`src/rtl/dmem_pkg.sv`:
```
// Shared types and constants for the data-memory responder.
package dmem_pkg;

   typedef enum logic [1:0] {IDLE, WAIT, RESP} dmem_state_t;

   localparam int DMEM_WORD_BYTES = 4;
   localparam int DMEM_LAT_W      = 4;

   // Any address bit above the word index makes the access fall outside the array.
   function automatic logic addr_in_range(input logic [31:0] addr, input int unsigned aw);
      return (addr >> (aw + $clog2(DMEM_WORD_BYTES))) == 32'd0;
   endfunction

endpackage

```
`src/rtl/dmem_array.sv`:
```
// Single-port word RAM, synchronous write and read, no reset so an SRAM macro can replace it.
module dmem_array
   import dmem_pkg::*;
#(
   parameter int DEPTH = 64,
   parameter int AW    = $clog2(DEPTH)
) (
   input  logic                           clk,
   input  logic                           we,
   input  logic                           re,
   input  logic [AW-1:0]                  addr,
   input  logic [DMEM_WORD_BYTES*8-1:0]   wdata,
   output logic [DMEM_WORD_BYTES*8-1:0]   rdata
);

   logic [DMEM_WORD_BYTES*8-1:0] mem [DEPTH];

   always_ff @(posedge clk) begin
      if (we)
         mem[addr] <= wdata;
      if (re)
         rdata <= mem[addr];
   end

endmodule

```
`src/rtl/dmem_responder.sv`:
```
// Fixed-latency data-memory responder: IDLE/WAIT/RESP FSM in front of dmem_array.
// Optional misalignment fault reporting is enabled with `define DMEM_ALIGN_CHECK_EN.
module dmem_responder
   import dmem_pkg::*;
#(
   parameter int DEPTH   = 64,
   parameter int LATENCY = 2
) (
   input  logic        clk,
   input  logic        rst_n,
   input  logic [31:0] data_address,
   input  logic [31:0] write_data,
   input  logic        mem_read,
   input  logic        mem_write,
   output logic [31:0] read_data,
   output logic        mem_ready,
   output logic        mem_error
);

   localparam int AW = $clog2(DEPTH);

   dmem_state_t           state;
   dmem_state_t           state_next;
   logic [DMEM_LAT_W-1:0] count;
   logic [AW-1:0]         index_q;
   logic [31:0]           wdata_q;
   logic                  write_q;
   logic                  in_range_q;
   logic                  misaligned_q;

   logic                  accept;
   logic                  finish;
   logic                  array_we;
   logic                  array_re;
   logic                  read_load;
   logic                  req_misaligned;
   logic [AW-1:0]         array_addr;
   logic [31:0]           array_rdata;

`ifdef DMEM_ALIGN_CHECK_EN
   assign req_misaligned = (data_address[1:0] != 2'b00);
`else
   logic byte_offset_unused;
   assign byte_offset_unused = ^data_address[1:0];
   assign req_misaligned     = 1'b0;
`endif

   always_ff @(posedge clk or negedge rst_n) begin
      if (!rst_n)
         state <= IDLE;
      else
         state <= state_next;
   end

   always_comb begin
      state_next = state;
      case (state)
         IDLE:    if (mem_read || mem_write) state_next = WAIT;
         WAIT:    if (count == '0) state_next = RESP;
         RESP:    state_next = IDLE;
         default: state_next = IDLE;
      endcase
   end

   // The access itself happens on the WAIT->RESP edge; RESP only presents the completion.
   always_comb begin
      accept    = 1'b0;
      finish    = 1'b0;
      array_we  = 1'b0;
      read_load = 1'b0;
      mem_ready = 1'b0;
      mem_error = 1'b0;
      case (state)
         IDLE: accept = mem_read | mem_write;
         WAIT: begin
            finish    = (count == '0);
            array_we  = finish & write_q & in_range_q & ~misaligned_q;
            read_load = finish & ~write_q & ~misaligned_q;
         end
         RESP: begin
            mem_ready = 1'b1;
            mem_error = misaligned_q;
         end
         default: ;
      endcase
   end

   always_ff @(posedge clk or negedge rst_n) begin
      if (!rst_n) begin
         count        <= '0;
         index_q      <= '0;
         wdata_q      <= '0;
         write_q      <= 1'b0;
         in_range_q   <= 1'b0;
         misaligned_q <= 1'b0;
      end else if (accept) begin
         count        <= DMEM_LAT_W'(LATENCY - 1);
         index_q      <= data_address[AW+1:2];
         wdata_q      <= write_data;
         write_q      <= mem_write;
         in_range_q   <= addr_in_range(data_address, AW);
         misaligned_q <= req_misaligned;
      end else if (state == WAIT && count != '0) begin
         count <= count - DMEM_LAT_W'(1);
      end
   end

   // The RAM reads the live address while idle so the word is ready even for LATENCY=1.
   assign array_addr = (state == IDLE) ? data_address[AW+1:2] : index_q;
   assign array_re   = (state != RESP);

   dmem_array #(
      .DEPTH (DEPTH),
      .AW    (AW)
   ) u_array (
      .clk   (clk),
      .we    (array_we),
      .re    (array_re),
      .addr  (array_addr),
      .wdata (wdata_q),
      .rdata (array_rdata)
   );

   always_ff @(posedge clk or negedge rst_n) begin
      if (!rst_n)
         read_data <= '0;
      else if (read_load)
         read_data <= in_range_q ? array_rdata : 32'h0;
   end

endmodule

```
`config.mk`:
```
export PLATFORM = ihp-sg13g2
export DESIGN_NAME = dmem_responder
export DESIGN_NICKNAME = d
export VERILOG_FILES = /design/src/rtl/dmem_pkg.sv /design/src/rtl/dmem_array.sv /design/src/rtl/dmem_responder.sv
export SDC_FILE = /design/constraint.sdc
export NUM_CORES = 2
export LEC_CHECK = 0
export ABC_AREA = 1
export BUFFER_PORTS_ARGS = -buffer_cell sg13g2_buf_4
export CORE_ASPECT_RATIO = 1.2
export CORE_MARGIN = 17
export CORE_UTILIZATION = 60
export DETAILED_ROUTE_END_ITERATION = 16
export PLACE_DENSITY = 0.88
export SYNTH_ARGS = -nofsm -noshare
export SYNTH_HDL_FRONTEND = slang
export SYNTH_HIERARCHICAL = 1
export SYNTH_SLANG_ARGS = --single-unit
```
`constraint.sdc`:
```
create_clock -name clk -period 2.4 [get_ports clk]
set_clock_uncertainty 0.05 [all_clocks]
set_input_delay 0.12 -clock clk [delete_from_list [all_inputs] [get_ports clk]]
set_output_delay 0.12 -clock clk [all_outputs]
set_load 0.01 [all_outputs]
```
Yosys cells after proc, flatten, opt, wreduce, memory -nomap -nowiden
Memory sizes are Yosys's and may differ from the RTL's. A register that Yosys moved wholly into a read port is not among the register bits.
Index checks and enable logic that the tools add are counted.
- $add $sub $neg: 1
- equality and inequality tests: 5
- mux-type cells: 13
- bitwise operators: 5
- reductions and logical operators: 8
- operators by type and width (operator ; count):
    logical NOT 32 bit ; 1
    two-way mux 32 bit ; 1
    two-way mux 4 bit ; 2
    two-way mux 1 bit ; 6
    two-way mux 6 bit ; 1
    != test 2 bit (second input constant) ; 3
    logical NOT 4 bit ; 1
    two-way mux 2 bit ; 2
    case mux 2 bit (2 select lines) ; 1
    nonzero test 4 bit ; 1
    subtractor 4 x 1 -> 4 bit (second input constant) ; 1
    AND 1 bit ; 3
    == test 2 x 1 -> 1 bit (second input constant) ; 1
    == test 2 bit (second input constant) ; 1
    logical NOT 2 bit ; 1
    AND reduction 2 bit ; 1
    nonzero test 2 bit ; 1
    logical AND 1 bit ; 1
    logical OR 1 bit ; 1
    inverter 1 bit ; 1
    OR 1 bit ; 1
- flip-flop bits (word level): 78
- memory bits (writable): 2048
- input bits: 68
- logic and storage cells: 40
- memories: 1
- memories (name ; words ; bits a word ; read ports ; clocked after memory_dff ; wr ports ; line ; RTL):
    u_array.mem ; 64 ; 32 ; 1 ; 1 ; 1 ; dmem_array.sv:16 ; logic [DMEM_WORD_BYTES*8-1:0] mem [DEPTH];

Logic depth before layout (Yosys ltp)
- depth in word-level cells: 6
- depth in mapped cells: 20
- depth with buffers taken out: 15

Hierarchy
Netlist, hierarchy kept.
- modules (own cells, without submodules) (module ; times used ; cells an instance ; area each (um^2)):
    dmem_array ; 1 ; 11559 ; 186677.6
    dmem_responder ; 1 ; 321 ; 6094.6

Least setup slack after synthesis
No wires, ideal clock.
- path type: register -> register
- from: register state[1]
- to: register u_array.rdata[20], read port of u_array.mem
- library setup time: 121 ps
- arrival time: 1642 ps
- required time: 2229 ps
- path slack: 587 ps
- stages on the path, launching flop included: 20
- path buffers: 7
- clock period less this slack: 1813 ps
- cells stage by stage: dfrbpq_1 > nor2_2 > buf_1 > a21oi_1 > buf_16 > inv_8 > buf_16 > nor2b_2 > buf_16 > buf_16 > buf_16 > buf_16 > nand2_1 > o21ai_1 > nor2_2 > nand2_1 > nand2_1 > nand2_1 > nor2b_2 > a21oi_2
- word-level cells in the longest chain between the ends: 2
- RTL lines (what ; line ; RTL):
    from (decl) ; dmem_responder.sv:22 ; dmem_state_t state;
    from (signal assigned) ; dmem_responder.sv:52 ; state <= state_next;
    logical NOT 2 bit ; dmem_responder.sv:109 ; assign array_addr = (state == IDLE) ? data_address[AW+1:2] : index_q;
    two-way mux 6 bit ; dmem_responder.sv:109 ;
    named net array_addr[0] ; dmem_responder.sv:37 ; logic [AW-1:0] array_addr;
    to (decl) ; dmem_array.sv:13 ; output logic [DMEM_WORD_BYTES*8-1:0] rdata
The timed path passes the listed nets, and every way through them passes these cells.
A chain may end at the register's enable or synchronous reset.

Worst setup path in the final report
- from: register state[1]
- to: memory u_array/mem[42][4] (netlist name)
- RTL lines (what ; line):
    logical NOT 2 bit ; dmem_responder.sv:109
    two-way mux 6 bit ; dmem_responder.sv:109
    named net array_addr[1] ; dmem_responder.sv:37
    to (decl) ; dmem_array.sv:16
The timed path passes the listed nets, and every way through them passes these cells.

==> impl_metrics.csv <==
group,metric,value,unit
die,chipWidth,551,µm
placement,placed_area,211000,µm²
sta,drv_slew,0,
worst_setup_path,critPathLaunchType,"register",
pwr,irDropWorstVdd,19.2,mV
status,status,"complete, but fails checks",
finish,final_common_cell,"nand2_1",
cts,cts.clk_slew.worst_paths,30,ps
pwr,leakagePower,7570,nW
finish,layoutNonFillerInstCount,15400,
pwr,switching_power,34.0,mW
global_route,grt_antenna_before_repair,1,
sta,rsz0062_at_grt,"yes",
cts,clk_latency,480,ps
job,maxCapViolCount,0,
global_route,grt_pass1_vias,98500,
cts,root_buffer,"buf_16",
cts,clock_sink_count,2158,
die,dieArea,361000,µm²
die,rows,163,
yosys,yosysTopAreaCellShare,54.8,%
sta,slew_headroom,71.3,%
worst_setup_path,worstPathRequired,2680,ps
placement,dpl.cell_count,14900,
worst_setup_path,worstPathMaxFanout,8,
sta,layout_setup_ws,-280,ps
yosys,yosys_warnings,4,
routing,drt-vias-per-instance,7.30,
sta,timing.final.crit_period,2680,ps
sta,setup_viol,741,
routing,dr_wl_metal4,156,mm
routing,route.metal3.wl,231,mm
finish,final_nets,15500,
sta,fmax,373,MHz
global_route,gr-total-overflow,0,
routing,first_pass_iters,6,
global_route,grt_pass1_wl,839,mm
finish,fillers,11100,
routing,via_count,113000,
yosys,synth_seq_cells,2158,
pwr,clkPwrFrac,31.6,%
placement,place.gp.congestion,0.535,
yosys,syn_avg_cell_area,16.2,µm²
worst_setup_path,cp-end-kind,"register",
placement,port_buffers,98,
pwr,power,115,mW
finish,area_delta_synth_final,20.8,%
worst_setup_path,crit_arrival,2960,ps
die,initial_core_util,60.5,%
finish,final_layout_size_suffix_gt1_share,12.1,%
sta,min_period_over_period,112,%
pwr,p_comb_share,25.3,%
routing,drc,0,
pwr,power_density,495,nW/µm²
placement,hpwl,362,mm
die,io_pins,102,
global_route,grt_max_degree,17,
routing,wirelength_metal2,248,mm
worst_setup_path,critPathKind,"register to register",
finish,most-common-layout-cells,"nand2_1 (4002), dfrbpq_1 (2156), tiehi (2080)",
routing,routedWlPerCell,42.0,µm
routing,ant_nets,0,
sta,worst_pin_slew,719,ps
die,taps,0,
cts,numCtsBuffers,351,
yosys,synthesis.area,193000,µm²
yosys,netlist_instances,11900,
routing,drt-total-wl,648,mm
pwr,pwr-share-seq,43.1,%
cts,clk_path_buf_depth,4,
status,violations,"max-fanout violations, negative setup slack",
min_path,hp-class,"primary input to register",
sta,fanout_violations,1,
pwr,p_sw_share,29.5,%
die,core,319000,µm²
yosys,seq_area_frac_synth,54.8,%
sta,hold_viol,0,
die,die_height,655,µm
cts,tritoncts,"built",
pwr,p_int,81.3,mW
routing,drt-initial-drc-count,16300,
yosys,ys_top_cells_by_area,"dfrbpq_1 (55%), nand2_1 (16%), o21ai_1 (9.0%), buf_8 (4.0%), nor2_1 (3.6%)",
finish,finish.instance_area,233000,µm²
yosys,synth_area_leader_cell,"dfrbpq_1",
yosys,ys_types,32,
global_route,grt_usage,20.3,%
cts,htree_levels,6,
timing repair:
| item | CTS | global route |
|---|---|---|
| setup buffers | 25 | 69 |
| hold endpoints to repair | 53 | 1 |
| hold buffers | 45 | 1 |
| pin swaps | 18 | 56 |
| resized for setup | 129 | 383 |
| setup endpoints to repair | 1320 | 1352 |
through the flow:
| stage | setup WS [ps] | TNS [ps] | hold WS [ps] | utilization [%] |
|---|---|---|---|---|
| CTS | -98.0 | -410 | 18.9 | 72.3 |
| global route | -212 | -30730 | 42.2 | 73.1 |
| detailed placement | -340 | -12900 | 230 | 66.2 |
| global placement | -307 | -3020 | 217 | 66.2 |
| finish | -280 | -43860 | 171 | 73.1 |
| floorplan | 587 | 0 | 167 | - |
path summary, 6_finish.rpt:
kind,end,slack [ps],startpoint,cells past startpoint
max reg2reg,u_array/mem[42][4]$_DFFE_PP_,-280,state[1]$_DFFE_PN0P_,18
min in group asynchronous,wdata_q[9]$_DFFE_PN0P_,190,rst_n,2
max in group asynchronous,read_data[29]$_DFFE_PN0P_,1280,rst_n,5
min,wdata_q[31]$_DFFE_PN0P_,170,write_data[31],3
min reg2reg,u_array/mem[47][28]$_DFFE_PP_,240,u_array/mem[47][28]$_DFFE_PP_,2
max,u_array/mem[42][4]$_DFFE_PP_,-280,state[1]$_DFFE_PN0P_,18
worst max-delay path, stage by stage, from the launching register on:
cell,delay (ps)
dfrbpq_2,210
nor2_2,150
buf_1,130
nor2_1,70
a21oi_2,120
buf_8,130
inv_4,40
nor2_2,130
buf_8,170
buf_1,110
nand2_2,100
nor2_2,150
buf_1,140
buf_8,120
nand2_2,130
buf_4,130
buf_2,130
buf_2,150
o21ai_1,160
cell usage after synthesis (all sizes together):
library cell	number
mux2	32
tielo	1
or2	1
buf	1052
xor2	1
nand3	528
nor2b	25
dlygate4sd2	1
tiehi	1
a21oi	477
inv	338
nand2	4219
o21ai	1922
and2	1
nor2	1008
a22oi	64
a21o	1
nor3	48
dfrbpq	2158
nand2b	2
registers in the layout, indices dropped and copies added (netlist names):
register       flops
u_array/mem     2048
write_q            1
state              2
u_array/rdata     32
count              4
wdata_q           32
in_range_q         1
read_data         32
index_q            6
metal layers:
layer | vias up | GRT usage, % | share of wire, %
Metal5 | - | 0.585 | 2.1
Metal4 | 1533 | 9.33 | 24
Metal3 | 14900 | 27.1 | 36
Metal2 | 51300 | 47.1 | 38
Metal1 | 45000 | - | -
power groups by stage:
stage          Clock [mW]  Sequential [mW]  Combinational [mW]
2_1_floorplan           0             49.7                16.0
3_3_place_gp            0             50.0                23.8
3_5_place_dp            0             50.0                24.0
4_1_cts              35.3             49.6                25.2
5_1_grt              37.1             49.6                29.5
6_report             36.4             49.6                29.2
logic make-up after synthesis:
logic type	count (synthesis)	synth area share, %
xor gates and xnor gates	1	0.00753
and+or+nand+nor	5832	22.9
buffers and inverters	1391	10.3
other	2	0.00753
AOI/OAI and AO/OA	2464	11.7
DFF	2158	54.8
muxes	32	0.301
cell type report:
type	instances	area, µm²	area share, %
antenna	3	16.3	0.00701
clock buffer	393	17800	7.65
clock inverter	1	7.26	0.00312
inverter	338	1890	0.810
multi-input combinational	8329	68100	29.2
sequential	2158	106000	45.4
tie	2081	15100	6.48
timing repair buffer	2141	24300	10.4
No activity file was read; power rests on OpenSTA's default activity.
